===== config.mk =====
export PLATFORM = asap7
export DESIGN_NAME = vlane_shift_sched_flat
export DESIGN_NICKNAME = d
export VERILOG_FILES = /design/src/rtl/vlane_shift_sched_if.sv /design/src/rtl/vlane_shift_sched.sv /design/src/flat_wrapper.sv
export SDC_FILE = /design/constraint.sdc
export NUM_CORES = 1
export LEC_CHECK = 0
export BUFFER_PORTS_ARGS = -buffer_cell BUFx2_ASAP7_75t_R
export CAP_MARGIN = 20
export CORE_ASPECT_RATIO = 0.6
export CORE_UTILIZATION = 53
export CORNER = TC
export CTS_CLUSTER_DIAMETER = 10
export DETAILED_ROUTE_END_ITERATION = 16
export PLACE_DENSITY = 0.94
export RECOVER_POWER = 25
export SLEW_MARGIN = 20
export SYNTH_ARGS = -nofsm -noshare
export SYNTH_HDL_FRONTEND = slang
export SYNTH_SLANG_ARGS = --single-unit
export TNS_END_PERCENT = 20

===== constraint.sdc =====
# times in ps, capacitances in fF
create_clock -name clk -period 395 [get_ports clk]
set_input_delay 79 -clock clk [delete_from_list [all_inputs] [get_ports clk]]
set_output_delay 79 -clock clk [all_outputs]
set_load 2 [all_outputs]

===== src/rtl/vlane_shift_sched_if.sv =====
// Bundle between the vector-lane issue ports, the shared shifter and the result consumer.
// slave = scheduler side, master = surrounding lane (requesters, shifter, consumer).
interface vlane_shift_sched_if #(
  parameter int NUMREQ    = 4,
  parameter int TAGW      = 2,
  parameter int WIDTH     = 32,
  parameter int LOG2WIDTH = 5
);
  logic [NUMREQ-1:0]           req_valid;
  logic [NUMREQ*WIDTH-1:0]     req_opB;
  logic [NUMREQ*LOG2WIDTH-1:0] req_sa;
  logic [NUMREQ*2-1:0]         req_op;
  logic [NUMREQ-1:0]           req_grant;
  logic [WIDTH-1:0]            sh_opB;
  logic [LOG2WIDTH-1:0]        sh_sa;
  logic [1:0]                  sh_op;
  logic [WIDTH-1:0]            sh_result;
  logic                        resp_valid;
  logic [TAGW-1:0]             resp_tag;
  logic [WIDTH-1:0]            resp_data;
  logic                        resp_ready;
  logic                        idle;

  modport slave (
    input  req_valid, req_opB, req_sa, req_op, sh_result, resp_ready,
    output req_grant, sh_opB, sh_sa, sh_op, resp_valid, resp_tag, resp_data, idle
  );

  modport master (
    output req_valid, req_opB, req_sa, req_op, sh_result, resp_ready,
    input  req_grant, sh_opB, sh_sa, sh_op, resp_valid, resp_tag, resp_data, idle
  );
endinterface


===== src/rtl/vlane_shift_sched.sv =====
// Round-robin scheduler sharing one pipelined barrel shifter among NUMREQ requesters, with
// tag tracking and a credit-protected result FIFO. Perf counters: VLANE_SHIFT_SCHED_PERF_EN.
module vlane_shift_sched #(
  parameter int NUMREQ    = 4,
  parameter int TAGW      = 2,
  parameter int WIDTH     = 32,
  parameter int LOG2WIDTH = 5,
  parameter int LATENCY   = 1,
  parameter int FIFODEPTH = 3
) (
  input  logic clk,
  input  logic resetn,
`ifdef VLANE_SHIFT_SCHED_PERF_EN
  output logic [31:0] perf_issue,
  output logic [31:0] perf_stall,
`endif
  vlane_shift_sched_if.slave bus
);
  localparam int CNTW = $clog2(FIFODEPTH + 1);
  localparam int OCCW = CNTW + 1;

  logic [TAGW-1:0]                 ptr_q, ptr_d;
  logic [LATENCY-1:0]              pipe_vld_q, pipe_vld_d;
  logic [LATENCY-1:0][TAGW-1:0]    pipe_tag_q, pipe_tag_d;
  logic [FIFODEPTH-1:0][WIDTH-1:0] fdata_q, fdata_d;
  logic [FIFODEPTH-1:0][TAGW-1:0]  ftag_q, ftag_d;
  logic [CNTW-1:0]                 fcount_q, fcount_d;

  logic [NUMREQ-1:0] rot_valid_s;
  logic [NUMREQ-1:0] grant_s;
  logic [TAGW-1:0]   off_s, gidx_s;
  logic              gvld_s;
  logic [CNTW-1:0]   inflight_s;
  logic              credit_ok_s;
  logic              push_s, pop_s;
  int                widx_s;

  // Credits come only from registered occupancy, so a consumer pop never reaches the grant path.
  always_comb begin
    inflight_s = '0;
    for (int s = 0; s < LATENCY; s++) begin
      inflight_s = inflight_s + CNTW'(pipe_vld_q[s]);
    end
    credit_ok_s = (OCCW'(fcount_q) + OCCW'(inflight_s)) < OCCW'(FIFODEPTH);
  end

  // Rotate the request vector to start at ptr, pick the first set bit, then map back.
  always_comb begin
    rot_valid_s = '0;
    off_s       = '0;
    for (int k = 0; k < NUMREQ; k++) begin
      rot_valid_s[k] = bus.req_valid[(int'(ptr_q) + k) % NUMREQ];
    end
    for (int k = NUMREQ - 1; k >= 0; k--) begin
      off_s = rot_valid_s[k] ? TAGW'(k) : off_s;
    end
    gvld_s  = !resetn && credit_ok_s && (|rot_valid_s);
    gidx_s  = TAGW'((int'(ptr_q) + int'(off_s)) % NUMREQ);
    grant_s = gvld_s ? (NUMREQ'(1'b1) << gidx_s) : '0;
    if (gvld_s) begin
      ptr_d = (gidx_s == TAGW'(NUMREQ - 1)) ? '0 : gidx_s + 1'b1;
    end else begin
      ptr_d = ptr_q;
    end
  end

  assign bus.req_grant = grant_s;
  assign bus.sh_opB    = gvld_s ? bus.req_opB[int'(gidx_s)*WIDTH +: WIDTH] : '0;
  assign bus.sh_sa     = gvld_s ? bus.req_sa[int'(gidx_s)*LOG2WIDTH +: LOG2WIDTH] : '0;
  assign bus.sh_op     = gvld_s ? bus.req_op[int'(gidx_s)*2 +: 2] : 2'b00;

  // Tag pipe tracks the shifter latency; the FIFO shifts toward entry 0, which is the head.
  always_comb begin
    pipe_vld_d[0] = gvld_s;
    pipe_tag_d[0] = gidx_s;
    for (int s = 1; s < LATENCY; s++) begin
      pipe_vld_d[s] = pipe_vld_q[s-1];
      pipe_tag_d[s] = pipe_tag_q[s-1];
    end
    push_s  = pipe_vld_q[LATENCY-1];
    pop_s   = (fcount_q != '0) && bus.resp_ready;
    widx_s  = int'(fcount_q) - (pop_s ? 1 : 0);
    fdata_d = fdata_q;
    ftag_d  = ftag_q;
    for (int i = 0; i < FIFODEPTH - 1; i++) begin
      fdata_d[i] = pop_s ? fdata_q[i+1] : fdata_q[i];
      ftag_d[i]  = pop_s ? ftag_q[i+1]  : ftag_q[i];
    end
    for (int i = 0; i < FIFODEPTH; i++) begin
      fdata_d[i] = (push_s && (i == widx_s)) ? bus.sh_result : fdata_d[i];
      ftag_d[i]  = (push_s && (i == widx_s)) ? pipe_tag_q[LATENCY-1] : ftag_d[i];
    end
    fcount_d = fcount_q + CNTW'(push_s) - CNTW'(pop_s);
  end

  // State registers; reset discards every in-flight and buffered result.
  always_ff @(posedge clk) begin
    if (resetn) begin
      ptr_q      <= '0;
      pipe_vld_q <= '0;
      pipe_tag_q <= '0;
      fdata_q    <= '0;
      ftag_q     <= '0;
      fcount_q   <= '0;
    end else begin
      ptr_q      <= ptr_d;
      pipe_vld_q <= pipe_vld_d;
      pipe_tag_q <= pipe_tag_d;
      fdata_q    <= fdata_d;
      ftag_q     <= ftag_d;
      fcount_q   <= fcount_d;
    end
  end

  assign bus.resp_valid = (fcount_q != '0);
  assign bus.resp_tag   = ftag_q[0];
  assign bus.resp_data  = fdata_q[0];
  assign bus.idle       = (inflight_s == '0) && (fcount_q == '0);

`ifdef VLANE_SHIFT_SCHED_PERF_EN
  logic [31:0] perf_issue_q, perf_issue_d, perf_stall_q, perf_stall_d;

  // Free-running event counters, wrapping naturally at 2^32.
  always_comb begin
    perf_issue_d = perf_issue_q + 32'(gvld_s);
    perf_stall_d = perf_stall_q + 32'((|bus.req_valid) && !credit_ok_s);
  end

  // Counter registers.
  always_ff @(posedge clk) begin
    if (resetn) begin
      perf_issue_q <= 32'd0;
      perf_stall_q <= 32'd0;
    end else begin
      perf_issue_q <= perf_issue_d;
      perf_stall_q <= perf_stall_d;
    end
  end

  assign perf_issue = perf_issue_q;
  assign perf_stall = perf_stall_q;
`endif

  a_fifo_no_overflow: assert property (@(posedge clk) disable iff (resetn)
    !(push_s && (fcount_q == CNTW'(FIFODEPTH))));
endmodule


===== src/flat_wrapper.sv =====
// flat-port wrapper written by rule: the top's interface ports become plain ports
module vlane_shift_sched_flat 
#(
  parameter int NUMREQ    = 4,
  parameter int TAGW      = 2,
  parameter int WIDTH     = 32,
  parameter int LOG2WIDTH = 5,
  parameter int LATENCY   = 1,
  parameter int FIFODEPTH = 3
)
  (clk, resetn, bus_req_valid, bus_req_opB, bus_req_sa, bus_req_op, bus_sh_result, bus_resp_ready, bus_req_grant, bus_sh_opB, bus_sh_sa, bus_sh_op, bus_resp_valid, bus_resp_tag, bus_resp_data, bus_idle);
  vlane_shift_sched_if #(.NUMREQ(NUMREQ), .TAGW(TAGW), .WIDTH(WIDTH), .LOG2WIDTH(LOG2WIDTH)) bus_i ();
  input  logic clk;
  input  logic resetn;
  input wire logic [$bits(bus_i.req_valid)-1:0] bus_req_valid;
  input wire logic [$bits(bus_i.req_opB)-1:0] bus_req_opB;
  input wire logic [$bits(bus_i.req_sa)-1:0] bus_req_sa;
  input wire logic [$bits(bus_i.req_op)-1:0] bus_req_op;
  input wire logic [$bits(bus_i.sh_result)-1:0] bus_sh_result;
  input wire logic [$bits(bus_i.resp_ready)-1:0] bus_resp_ready;
  output wire logic [$bits(bus_i.req_grant)-1:0] bus_req_grant;
  output wire logic [$bits(bus_i.sh_opB)-1:0] bus_sh_opB;
  output wire logic [$bits(bus_i.sh_sa)-1:0] bus_sh_sa;
  output wire logic [$bits(bus_i.sh_op)-1:0] bus_sh_op;
  output wire logic [$bits(bus_i.resp_valid)-1:0] bus_resp_valid;
  output wire logic [$bits(bus_i.resp_tag)-1:0] bus_resp_tag;
  output wire logic [$bits(bus_i.resp_data)-1:0] bus_resp_data;
  output wire logic [$bits(bus_i.idle)-1:0] bus_idle;
  assign bus_i.req_valid = bus_req_valid;
  assign bus_i.req_opB = bus_req_opB;
  assign bus_i.req_sa = bus_req_sa;
  assign bus_i.req_op = bus_req_op;
  assign bus_i.sh_result = bus_sh_result;
  assign bus_i.resp_ready = bus_resp_ready;
  assign bus_req_grant = bus_i.req_grant;
  assign bus_sh_opB = bus_i.sh_opB;
  assign bus_sh_sa = bus_i.sh_sa;
  assign bus_sh_op = bus_i.sh_op;
  assign bus_resp_valid = bus_i.resp_valid;
  assign bus_resp_tag = bus_i.resp_tag;
  assign bus_resp_data = bus_i.resp_data;
  assign bus_idle = bus_i.idle;
  vlane_shift_sched #(.NUMREQ(NUMREQ), .TAGW(TAGW), .WIDTH(WIDTH), .LOG2WIDTH(LOG2WIDTH), .LATENCY(LATENCY), .FIFODEPTH(FIFODEPTH)) u_core (.clk(clk), .resetn(resetn), .bus(bus_i));
endmodule

After elaboration in Yosys (flattened, before gate mapping)
Index checks and enable logic that the tools add are counted.

Word-level logic and storage cells: 82. Bits of input ports: 195. Output and inout bits: 79. Register bits after elaboration: 109.

$add $sub $neg: 9. $lt $le $gt $ge: 5. Reduce and logical (&&, ||, !) cells: 18. $mul: 1. Equality and inequality tests: 3. Shifts and indexed selects: 4. Bitwise operators: 3. Mux-type cells: 29.

Operators by type and width (number): 2-to-1 mux 32 bit (5); indexed part select 128 x 8 -> 32 bit (1); == test 2 x 32 -> 1 bit, first input constant (1); == test 3 x 32 -> 1 bit, first input constant (1); zero test 32 bit (1); indexed part select 20 x 32 -> 5 bit (1); subtractor 3 x 32 -> 32 bit (1); 2-to-1 mux 2 bit (10); < comparator 3 x 4 -> 1 bit, second input constant (3); binary-select mux 1 bit (select 2 bit) (4); 2-to-1 mux 1 bit (8); indexed part select 8 x 4 -> 2 bit (1); logical AND 1 bit (7); nonzero test 2 bit (3); OR reduction 2 bit (3); multiplier 2 x 3 -> 5 bit, second input constant (1); 2-to-1 mux 5 bit (1); adder 2 x 1 -> 2 bit, second input constant (2); adder 2 bit, second input constant (2); zero test 2 bit (2); 2-to-1 mux 4 bit (1); OR reduction 4 bit (1); left shift 1 x 2 -> 4 bit, first input constant (1); adder 2 x 1 -> 3 bit (1); 8 further kinds (10).

Depth between registers and ports, before layout
Gate-level depths: netlist of the first run.

Depth in word-level cells: 14. Mapped depth: 9.

Worst setup path after synthesis of the first run
OpenSTA, ideal clock, no wires.

Path type: input-to-output. Start point: in bus_req_valid[2]. End point: out bus_sh_opB[12]. Setup slack: 36.2 ps. Arrival time: 279.8 ps. Data required time: 316.0 ps. Buffers on the path: 3. Cell stages on the path: 8. Cells stage by stage: BUFx3 -> AO22x1 -> AOI22x1 -> BUFx6f -> BUFx6f -> AND3x1 -> AO221x1 -> OA211x2.

Word-level cells in the longest chain between the ends: 10. Elaborated cells between the ends (all ways): 20.

Ends and longest elaborated chain: start, declared (RTL line flat_wrapper.sv:15) `input wire logic [$bits(bus_i.req_valid)-1:0] bus_req_valid;`; binary-select mux 1 bit (select 2 bit) (RTL line vlane_shift_sched.sv:52) `rot_valid_s[k] = bus.req_valid[(int'(ptr_q) + k) % NUMREQ];`; 2-to-1 mux 1 bit (not written as such) (2 in a row) (RTL line vlane_shift_sched.sv:52); 2-to-1 mux 2 bit (4 in a row) (RTL line vlane_shift_sched.sv:55) `off_s = rot_valid_s[k] ? TAGW'(k) : off_s;`; adder 2 bit (RTL line vlane_shift_sched.sv:58) `gidx_s = TAGW'((int'(ptr_q) + int'(off_s)) % NUMREQ);`; indexed part select 128 x 8 -> 32 bit (RTL line vlane_shift_sched.sv:68) `assign bus.sh_opB = gvld_s ? bus.req_opB[int'(gidx_s)*WIDTH +: WIDTH] : '0;`; 2-to-1 mux 32 bit (*) (RTL line vlane_shift_sched.sv:68); end, declared (RTL line flat_wrapper.sv:22) `output wire logic [$bits(bus_i.sh_opB)-1:0] bus_sh_opB;`.

Every way passes the cells marked *; elsewhere a longest branch is shown, timed or not. The select of a mux whose other input is x is not followed.

Worst setup path after layout of the first run
Start point: reg u_core.ptr_q[1]. End point: out bus_sh_opB[0].

Word-level cells in the longest chain between the ends: 11. Elaborated cells between the ends (all ways): 23.

Ends and longest elaborated chain: start, declared (RTL line vlane_shift_sched.sv:22) `logic [TAGW-1:0] ptr_q, ptr_d;`; start signal, assigned (RTL line vlane_shift_sched.sv:106) `ptr_q <= ptr_d;`; adder 2 bit (RTL line vlane_shift_sched.sv:52); binary-select mux 1 bit (select 2 bit) (RTL line vlane_shift_sched.sv:52); 2-to-1 mux 1 bit (not written as such) (2 in a row) (RTL line vlane_shift_sched.sv:52); 2-to-1 mux 2 bit (4 in a row) (RTL line vlane_shift_sched.sv:55); adder 2 bit (RTL line vlane_shift_sched.sv:58); indexed part select 128 x 8 -> 32 bit (RTL line vlane_shift_sched.sv:68); 2-to-1 mux 32 bit (*) (RTL line vlane_shift_sched.sv:68).

Marks and branches as above.

==> reports/results.ini, run 1 <==
[status]
status=finished with violations
violations=negative setup slack

[detailed_routing]
drt_iter0_markers=325
drc_errors=0
detail-route-antenna-nets=0
firstDrtPassIters=4
totalWireLength_microns=2724
via_count=9283
vias_per_cell=7.955
wl_per_cell_microns=2.334

[global_routing]
grt.busiest_layer=M2
grt_pass1_vias=8805
grt_pass1_wl_microns=4201
use_m2_pct=27.99
grt_use_m4_pct=5.257
grt_overflow=0
use_m3_pct=21.75
grt_max_degree=108
grt_usage_pct=12.04

[layout]
final_cell_area_sq_um=130.6
final_layout_size_suffix_gt1_share_pct=48.48
regArea_sq_um=31.80
area.growth.synth_to_final_pct=21.33
nFillCells=984
antennaDiodeCount=0
finalNetCount=1277
multi_input_area_sq_um=63.20

[power]
vdd_drop_max_mv=3.117
p_leak_uw=0.1181
p_total_uw=1198
power_density_nw_per_um2=9174

[timing]
finalHoldViolCount=0
period_minus_slack_ps=454.4
setup_viol=43
rsz0062_at_grt=yes
max-slew-margin-rel_pct=27.58
fmaxAchievable_mhz=2201
fin_skew_ps=4.565
tightest_slew_ps=231.7
hold_slack_ps=16.35
maxSlewViolCount=0
min_period_over_period_pct=115.0
fin_ws_ps=-59.36

[critical_path]
path_buf_inv=3
worstSetupEndpointType=output port
cp_max_fo=12
r2r_cells=5
crit_slowest_cell=DFFHQNx2
start_kind=register
crit_type=register to output port
cp.depth=9
cp.required_ps=316
worst_ep_arrival_time_ps=375
cp_slowest_stage_delay_ps=80
crit_top_cell=BUFx6f
crit_family=compound AO/OA/AOI/OAI gates
worstPathCellList=NAND2x1 > AO22x2 > AOI22x1 > BUFx6f > BUFx12f > AND3x1 > AO221x1 > OA211x2 > BUFx6f

[clock_network]
cts_buffer_depth=2
cts.sinks=109
cts_tree=built
root_buffer=BUFx4
htree_levels=3
cts_buffers=9
cts_hold_buf=0
clkTransAtPathRegs_ps=31
insertion_delay_ps=68

[synthesis]
synth_flop_cell=DFFHQNx1
synth-seq-cells=109
yosysWarnings=1
syn_area_sq_um=107.7
ys_seq_area_share_pct=29.52
syn_avg_cell_area_sq_um=0.1223
synth_fp_nets=1075
synthCells=880
synth_top_area_share_pct=29.52
yosysUniqueCellTypes=27
yosysTopAreaCell=DFFHQNx1
synthArstFlopShare_pct=0
synthTopCellsByArea=DFFHQNx1, AOI211x1, AND3x1

[die]
start_util_pct=54.29
row_count=40
die_y_microns=13.04
io_pins=274
die_w_microns=20.40
core_sq_um=198.3
die_area_sq_um=266.0

[placement]
placedInstanceArea_sq_um=123.7
place.gp.congestion=0.5543
dp_hpwl_microns=1877
io_buffers=273

[worst_hold_path]
hp-class=primary input to register
hold_depth=2

[run]
cap_viol_max_count=0

-- stage by stage --
stage               worst slack (ps)  setup TNS (ps)  util [%]  std cells
CTS                           -58.23           -2241     65.26       1167
global placement              -15.60          -442.0     62.40       1137
floorplan                      36.19               0         -        880
global route                  -71.36           -2730     65.88       1167
finish                        -59.36           -2189     65.88       1167
detailed placement            -22.68          -608.3     62.40       1137
-- synth_stat cells (2+ instances only) --
cell type / count
AND4x1: 3
OA21x2: 3
AOI211x1: 70
OR4x1: 2
AND3x1: 129
INVx1: 45
AO221x1: 41
BUFx3: 23
OA211x2: 75
AO22x1: 2
XNOR2x2: 3
AOI22x1: 2
BUFx6f: 7
NOR2x1: 3
BUFx2: 106
AND2x2: 95
NAND2x1: 41
DFFHQNx1: 109
AO21x1: 113
-- worst paths after layout --
path | startpoint | to | slack [ps]
min | resetn | u_core.ptr_q[1] | 16
min reg2reg | u_core.pipe_tag_q[1] | u_core.ftag_q[5] | 79
max | u_core.ptr_q[1] | bus_sh_opB[0] | -59
max reg2reg | u_core.fcount_q[1] | u_core.fdata_q[48] | 52
-- kinds of logic (layout without fill, tap and decap cells) --
group | count (synthesis) | in the layout | share of synthesized area [%]
adders and majority gates | 1 | 1 | 0.1219
xor gates and xnor gates | 3 | 3 | 0.4469
buffers and inverters | 183 | 389 | 12.01
DFF | 109 | 109 | 29.52
and+or+nand+nor | 276 | 277 | 22.62
AOI/OAI and AO/OA | 308 | 308 | 35.28
-- placed cells by master (no fill, tap or decap), types with 40 or more instances in the layout --
cell type  instances
BUFx2            234
INVx1             44
DFFHQNx1         108
AO221x1           41
AOI211x1          70
NAND2x1           40
AND3x1           129
AO21x1           113
OA211x2           75
AND2x2            94
BUFx6f            45
-- final cells by class --
| cell class | count | area share [%] |
|---|---|---|
| flip-flops and latches | 109 | 24.34 |
| repair buffers | 327 | 22.15 |
| inverters | 46 | 1.585 |
| clock inverters | 4 | 0.4688 |
| well taps | 80 | 1.786 |
| multi-input cells | 589 | 48.39 |
| clock buffers | 12 | 1.284 |
-- what timing repair did --
item	4_1_cts	5_1_grt
pin swaps	12	10
cloned	11	0
resized for setup	61	36
setup buffers	3	0
endpoints found under the setup margin	43	43
-- worst reg2reg max path, delay by kind of cell (launching register included) --
kind,cells,stage delay (ps)
flops,1,83
simple gates,3,175
compound gates,2,82
-- routing by layer --
| layer | share of wire [%] | up-vias | wire (microns) |
|---|---|---|---|
| M7 | 0 | - | 0 |
| M6 | 0 | 2 | 0 |
| M5 | 7.7 | 4 | 211 |
| M4 | 16 | 221 | 434 |
| M3 | 43 | 871 | 1174 |
| M2 | 33 | 4638 | 903 |
| M1 | - | 3547 | - |
-- report_power, final --
group	total (uW)	switching [uW]	internal, uW	leakage (uW)
logic	576	261	315	0.0910
registers	420	25.7	394	0.0243
clock network	203	115	88.1	0.00273
total	1200	401	797	0.118
-- sequential cells by signal, indices dropped and copies added (netlist names) --
signal and count:
u_core.bus.resp_data 32, u_core.bus.resp_tag 2, u_core.fcount_q 2, u_core.fdata_q 64, u_core.ftag_q 4, u_core.pipe_tag_q 2
u_core.pipe_vld_q 1, u_core.ptr_q 2
Power figures use the tool's default switching activity.
==> run 2, diff against run 1 <==
--- a/config.mk
+++ b/config.mk
@@ -5,14 +5,15 @@
 export SDC_FILE = /design/constraint.sdc
 export NUM_CORES = 1
 export LEC_CHECK = 0
+export ABC_AREA = 1
 export BUFFER_PORTS_ARGS = -buffer_cell BUFx2_ASAP7_75t_R
 export CAP_MARGIN = 20
 export CORE_ASPECT_RATIO = 0.6
-export CORE_UTILIZATION = 53
+export CORE_UTILIZATION = 55
 export CORNER = TC
 export CTS_CLUSTER_DIAMETER = 10
 export DETAILED_ROUTE_END_ITERATION = 16
-export PLACE_DENSITY = 0.94
+export PLACE_DENSITY = 0.95
 export RECOVER_POWER = 25
 export SLEW_MARGIN = 20
 export SYNTH_ARGS = -nofsm -noshare
==> reports/results.ini, run 2 <==
[die]
die_w_microns=21.60  ; +5.9%
row_count=43  ; +7.5%
die_y_microns=13.76  ; +5.5%
io_pins=274  ; unchanged
core_sq_um=227.0  ; +14%
start_util_pct=55.87  ; +1.6 points
die_area_sq_um=297.3  ; +12%

[timing]
fmaxAchievable_mhz=1921  ; -13%
fin_ws_ps=-125.6  ; -66.24 ps
finalHoldViolCount=0  ; unchanged
tightest_slew_ps=273.2  ; +41.45 ps
setup_viol=43  ; unchanged
max-slew-margin-rel_pct=14.63  ; -13 points
fin_skew_ps=4.656  ; +0.09104 ps
maxSlewViolCount=0  ; unchanged
hold_slack_ps=31.10  ; +14.75 ps
setup_tns_ps=-5238  ; -3049 ps
rsz0062_at_grt=yes
period_minus_slack_ps=520.6  ; +66.24 ps
min_period_over_period_pct=131.8  ; +17 points

[synthesis]
synth_xor_xnor_area_share_pct=0.5060  ; +0.059 points
syn_avg_cell_area_sq_um=0.1178  ; -3.7%
synth_flop_cell=DFFHQNx1
yosysUniqueCellTypes=22  ; -19%
synth.top_cells.by_count=NAND2x1, BUFx2, DFFHQNx1
syn_area_sq_um=126.8  ; +18%
synthArstFlopShare_pct=0  ; unchanged
synth_fa_ha_area_share_pct=0  ; -0.12 points
synthCells=1076  ; +22%
yosysMostFrequentCell=NAND2x1
synth-compound-area-share_pct=30.86  ; -4.4 points
yosysWarnings=1  ; unchanged
ys_seq_area_share_pct=25.07  ; -4.5 points
synth_top_area_share_pct=25.07  ; -4.5 points
synth_comb_area_leader=simple AND/OR/NAND/NOR gates
synthTopCellsByArea=DFFHQNx1, NAND2x1, NAND3x1
synth_fp_nets=1271  ; +18%
yosysTopAreaCell=DFFHQNx1
synth-simple-area-share_pct=33.38  ; +11 points
synth-seq-cells=109  ; unchanged

[layout]
fin_cells=1410  ; +21%
most-common-layout-cells=BUFx2, NAND2x1, DFFHQNx1
regArea_sq_um=31.78  ; about the same
area.growth.synth_to_final_pct=21.35  ; about the same
antennaDiodeCount=0  ; unchanged
finalCoreUtilization_pct=67.80  ; +1.9 points
final_layout_size_suffix_gt1_share_pct=43.96  ; -4.5 points
finalNetCount=1514  ; +19%
multi_input_area_sq_um=82.89  ; +31%
top_register=u_core.fdata_q
final_common_cell=BUFx2
largest_reg_flops=64  ; unchanged
nFillCells=1054  ; +7.1%

[critical_path]
cp_slowest_stage_delay_ps=80  ; about the same
cp.required_ps=316  ; about the same
start_kind=register
crit_type=register to output port
worst_ep_arrival_time_ps=442  ; +66 ps
worstPathCellList=XOR2x2 > OAI21x1 > NAND2x1 > BUFx3 > NAND2x2 > OA21x2 > OAI21x1 > NAND2x2 > BUFx12f > NAND2x1 > AOI21x1 > BUFx2
worstSetupEndpointType=output port
cp_max_fo=15  ; +3
crit_slowest_cell=DFFHQNx1

[power]
vdd_drop_max_mv=11.71  ; +280%
power_density_nw_per_um2=22370  ; +140%
p_total_uw=3443  ; +190%
p_comb_share_pct=77.9  ; +30 points
power_frac_clock_pct=4.9  ; -12 points
switching_share_pct=49.36  ; +16 points
pwr-share-seq_pct=17.2  ; -18 points
p_leak_uw=0.1397  ; +18%
p_switching_uw=1699  ; +320%
p_int_uw=1743  ; +120%

[status]
status=finished with violations
violations=negative setup slack

[detailed_routing]
drt_iter0_markers=245  ; -25%
totalWireLength_microns=3096  ; +14%
firstDrtPassIters=6  ; +2
wl_per_cell_microns=2.196  ; -5.9%
vias_per_cell=7.600  ; -4.5%
detail-route-antenna-nets=0  ; unchanged
via_count=10720  ; +15%
drc_errors=0  ; unchanged

[placement]
place.gp.congestion=0.6057  ; +9.3%
io_buffers=273  ; unchanged
dp_hpwl_microns=2362  ; +26%
dp_cells=1387  ; +22%

[clock_network]
insertion_delay_ps=68  ; about the same
root_buffer=BUFx4
cts.sinks=109  ; unchanged
cts_tree=built
clkTransAtPathRegs_ps=33  ; about the same
htree_levels=3  ; unchanged
cts_buffer_depth=2  ; unchanged
cts_buffers=9  ; unchanged

[run]
cap_viol_max_count=0  ; unchanged

[global_routing]
grt_pass1_wl_microns=4850  ; +15%
grt_pass1_vias=9908  ; +13%
grt_max_degree=96  ; -11%
grt_overflow=0  ; unchanged
grt_usage_pct=12.50  ; +0.46 points

[worst_hold_path]
hp-class=primary input to register

[run 2: cell types whose count changed after synthesis, sizes merged, moves of 42 or more]
cell and change:
AND3 -128, AND2 -82, AOI211 -61, AOI21 +46, OA21 +95, NAND2 +199, OAI21 +94, NOR2 +42
NAND3 +79, AO21 -82
[run 2: area by class of cell]
class,instances,area share (%)
multi-input combinational,769,53.87
timing repair buffer,364,20.89
sequential,109,20.66
inverter,66,1.914
tap,86,1.630
clock buffer,12,0.7960
clock inverter,4,0.2464
[run 2: per-layer routing]
metal | global-route usage, % | routed length, microns
M6 | 0 | 0
M5 | 5.298 | 224
M7 | 0.2288 | 6
M4 | 3.583 | 366
M2 | 29.09 | 1081
M3 | 23.31 | 1417
[run 2: repair_timing]
action,CTS,global route
resized for setup,40,5
gates cloned,2,0
setup buffers,5,0
pin swaps,5,5
hold buffers,0,0
setup endpoints to repair,43,44
[run 2: critical path: cells and delay by family (launching register included)]
kind                      cells  cell delay [ps]
DFF                           1               80
buffers and inverters         3               72
xor gates and xnor gates      1               55
AOI/OAI and AO/OA             4               80
and+or+nand+nor               4               77
[run 2: path summary, 6_finish.rpt]
kind,cells after the start,startpoint,slack [ps],endpoint
max,12,u_core.ptr_q[1],-126,bus_sh_opB[12]
min,2,bus_sh_result[10],31,u_core.bus.resp_data[10]
max reg2reg,13,u_core.ptr_q[0],14,u_core.ptr_q[1]
min reg2reg,1,u_core.pipe_tag_q[0],64,u_core.bus.resp_tag[0]
[run 2: cells by family after synthesis]
family | Yosys count
AND/OR/NAND/NOR | 414
flip-flops | 109
buffers and inverters | 198
AO/OA/AOI/OAI | 351
XOR/XNOR | 4
[run 2: power groups by stage]
| stage | combinational, uW | sequential [uW] | clock (uW) |
|---|---|---|---|
| final | 2680 | 592 | 169 |
| after global routing | 2780 | 598 | 179 |
| after CTS | 2660 | 591 | 170 |
| after detailed placement | 2550 | 608 | 0 |
| after global placement | 2510 | 606 | 0 |
| after floorplan | 2080 | 598 | 0 |
[run 2: through the flow]
step	instance area, sq um	setup WS, ps
floorplan	128.2	-24.92
global placement	149.5	-56.33
detailed placement	149.5	-66.34
CTS	153.6	-125.8
global route	153.9	-144.3
finish	153.9	-125.6
==> run 3, diff against run 2 <==
==> constraint.sdc (replaced) <==
# times in ps, capacitances in fF
create_clock -name clk -period 395 [get_ports clk]
set_input_delay 19.75 -clock clk [delete_from_list [all_inputs] [get_ports clk]]
set_output_delay 19.75 -clock clk [all_outputs]
set_load 2 [all_outputs]
==> reports/results.ini, run 3 (synthesis gave the netlist of run 2 again) <==
[status]
status=finished with violations
violations=negative setup slack

[detailed_routing]
vias_per_cell=7.613  ; +0.17%
detail-route-antenna-nets=0  ; unchanged
wl_per_cell_microns=2.320  ; +5.7%
via_count=11190  ; +4.4%
drc_errors=0  ; unchanged
totalWireLength_microns=3411  ; +10%
firstDrtPassIters=6  ; unchanged
drt_iter0_markers=307  ; +25%

[run]
cap_viol_max_count=0  ; unchanged

[die]
core_sq_um=227.0  ; unchanged
die_w_microns=21.60  ; unchanged
die_y_microns=13.76  ; unchanged
start_util_pct=55.87  ; unchanged
io_pins=274  ; unchanged
die_area_sq_um=297.3  ; unchanged
row_count=43  ; unchanged

[timing]
tightest_slew_ps=131.4  ; -141.7 ps
period_minus_slack_ps=473.3  ; -47.32 ps
min_period_over_period_pct=119.8  ; -12 points
fmaxAchievable_mhz=2113  ; +10%
maxSlewViolCount=0  ; unchanged
rsz0062_at_grt=yes
setup_tns_ps=-3115  ; +2123 ps
max-slew-margin-rel_pct=58.93  ; +44 points
fin_ws_ps=-78.29  ; +47.32 ps
fin_skew_ps=5.097  ; +0.4409 ps
finalHoldViolCount=0  ; unchanged
setup_viol=43  ; unchanged

[critical_path]
worstSetupEndpointType=output port
start_kind=register
path_buf_inv=5  ; +2
crit_family=buffers and inverters
cp_slowest_stage_delay_ps=67  ; -13 ps
crit_type=register to output port
worst_ep_arrival_time_ps=454  ; +12 ps
cp.required_ps=375  ; +59 ps
crit_slowest_cell=DFFHQNx1
crit_top_cell=NAND2x1
worstPathCellList=BUFx6f > XNOR2x2 > BUFx3 > OAI21x1 > NAND2x1 > AOI21x1 > NOR3x2 > BUFx6f > BUFx4f > OAI21x1 > NAND2x1 > NAND2x1 > AOI21x1 > BUFx3
cp_max_fo=10  ; -5

[global_routing]
grt_overflow=0  ; unchanged
grt_usage_pct=13.61  ; +1.1 points
grt_pass1_wl_microns=5247  ; +8.2%
grt_max_degree=96  ; unchanged
grt_pass1_vias=10570  ; +6.7%

[clock_network]
cts_buffer_depth=2  ; unchanged
root_buffer=BUFx4
cts.sinks=109  ; unchanged
clkTransAtPathRegs_ps=34  ; +2 ps
insertion_delay_ps=69  ; about the same
cts_buffers=9  ; unchanged
cts_tree=built
htree_levels=3  ; unchanged

[power]
vdd_drop_max_mv=8.628  ; -26%
p_comb_share_pct=77.8  ; about the same
p_int_uw=1838  ; +5.4%
power_frac_clock_pct=5.7  ; +0.8 points
pwr-share-seq_pct=16.5  ; -0.7 points
p_switching_uw=1753  ; +3.2%
p_leak_uw=0.1451  ; +3.9%
power_density_nw_per_um2=22520  ; +0.67%
switching_share_pct=48.82  ; -0.54 points

[layout]
nFillCells=1004  ; -4.7%
most-common-layout-cells=BUFx2, NAND2x1, DFFHQNx1
antennaDiodeCount=0  ; unchanged
area.growth.synth_to_final_pct=25.74
finalNetCount=1574  ; +4.0%
largest_reg_flops=64  ; unchanged
top_register=u_core.fdata_q
final_layout_size_suffix_gt1_share_pct=46.68  ; +2.7 points
final_common_cell=BUFx2

[placement]
io_buffers=273  ; unchanged
dp_hpwl_microns=2403  ; +1.7%
pre_cts_ws_ps=-3.128  ; +63.21 ps
place.gp.congestion=0.6399  ; +5.6%

[worst_hold_path]
hp-class=primary input to register

run 3: changes by cell type in the layout (fill, tap and decap cells not counted), sizes merged:
cell / previous run / this run
INV: 70 / 69
BUF: 376 / 436
CKINVDC: 0 / 1
run 3: metrics by stage:
stage               instances  utilization (%)  hold WS [ps]  area, sq um  power [uW]
floorplan                1076                -         30.59        126.8        2598
global placement         1366            64.56         49.58        146.5        3027
detailed placement       1366            64.56         49.90        146.5        3067
CTS                      1467            69.79         4.142        158.4        3503
global route             1470            70.24         2.500        159.4        3702
finish                   1470            70.24         4.953        159.4        3591
run 3: area by class of cell:
class                      count  area [sq um]  area share [%]
inverter                      66         2.931           1.838
clock buffer                  12         1.677           1.052
clock inverter                 4        0.6124          0.3841
timing repair buffer         424         36.77           23.07
tap                           86         2.508           1.573
multi-input combinational    769         83.12           52.14
sequential                   109         31.80           19.95
run 3: path summary, 6_finish.rpt:
path | startpoint | endpoint | slack [ps] | cells after the start
worst max-delay path | u_core.ptr_q[0] | bus_sh_opB[5] | -78 | 14
worst min-delay path | bus_sh_result[25] | u_core.bus.resp_data[25] | 5 | 4
worst max register to register | u_core.fcount_q[0] | u_core.fdata_q[54] | 23 | 8
worst min register to register | u_core.pipe_tag_q[0] | u_core.bus.resp_tag[0] | 62 | 1
run 3: metal layers:
metal,routed length (microns),part of all wire [%],GRT usage [%]
M3,1618,47,26.29
M5,223,6.5,4.942
M7,0,0,0
M4,435,13,4.059
M6,0,0,0
M2,1134,33,31.32
run 3: power by group through the flow:
stage                     registers [uW]  logic (uW)  clock network [uW]
after floorplan                      598        2000                   0
after global placement               606        2420                   0
after detailed placement             608        2460                   0
after CTS                            592        2710                 204
after global routing                 599        2890                 211
final                                593        2790                 204
run 3: what timing repair did:
item | 4_1_cts | 5_1_grt
pin swaps | 9 | 2
setup buffers | 12 | 1
resized for setup | 70 | 22
hold endpoints to repair | 104 | 0
hold buffers | 69 | 0
gates cloned | 4 | 2
endpoints found under the setup margin | 43 | 43
run 3: worst min-delay path, cell delays in order:
cell,delay [ps]
BUFx2,15
BUFx2,17
BUFx2,20
OA21x2,23
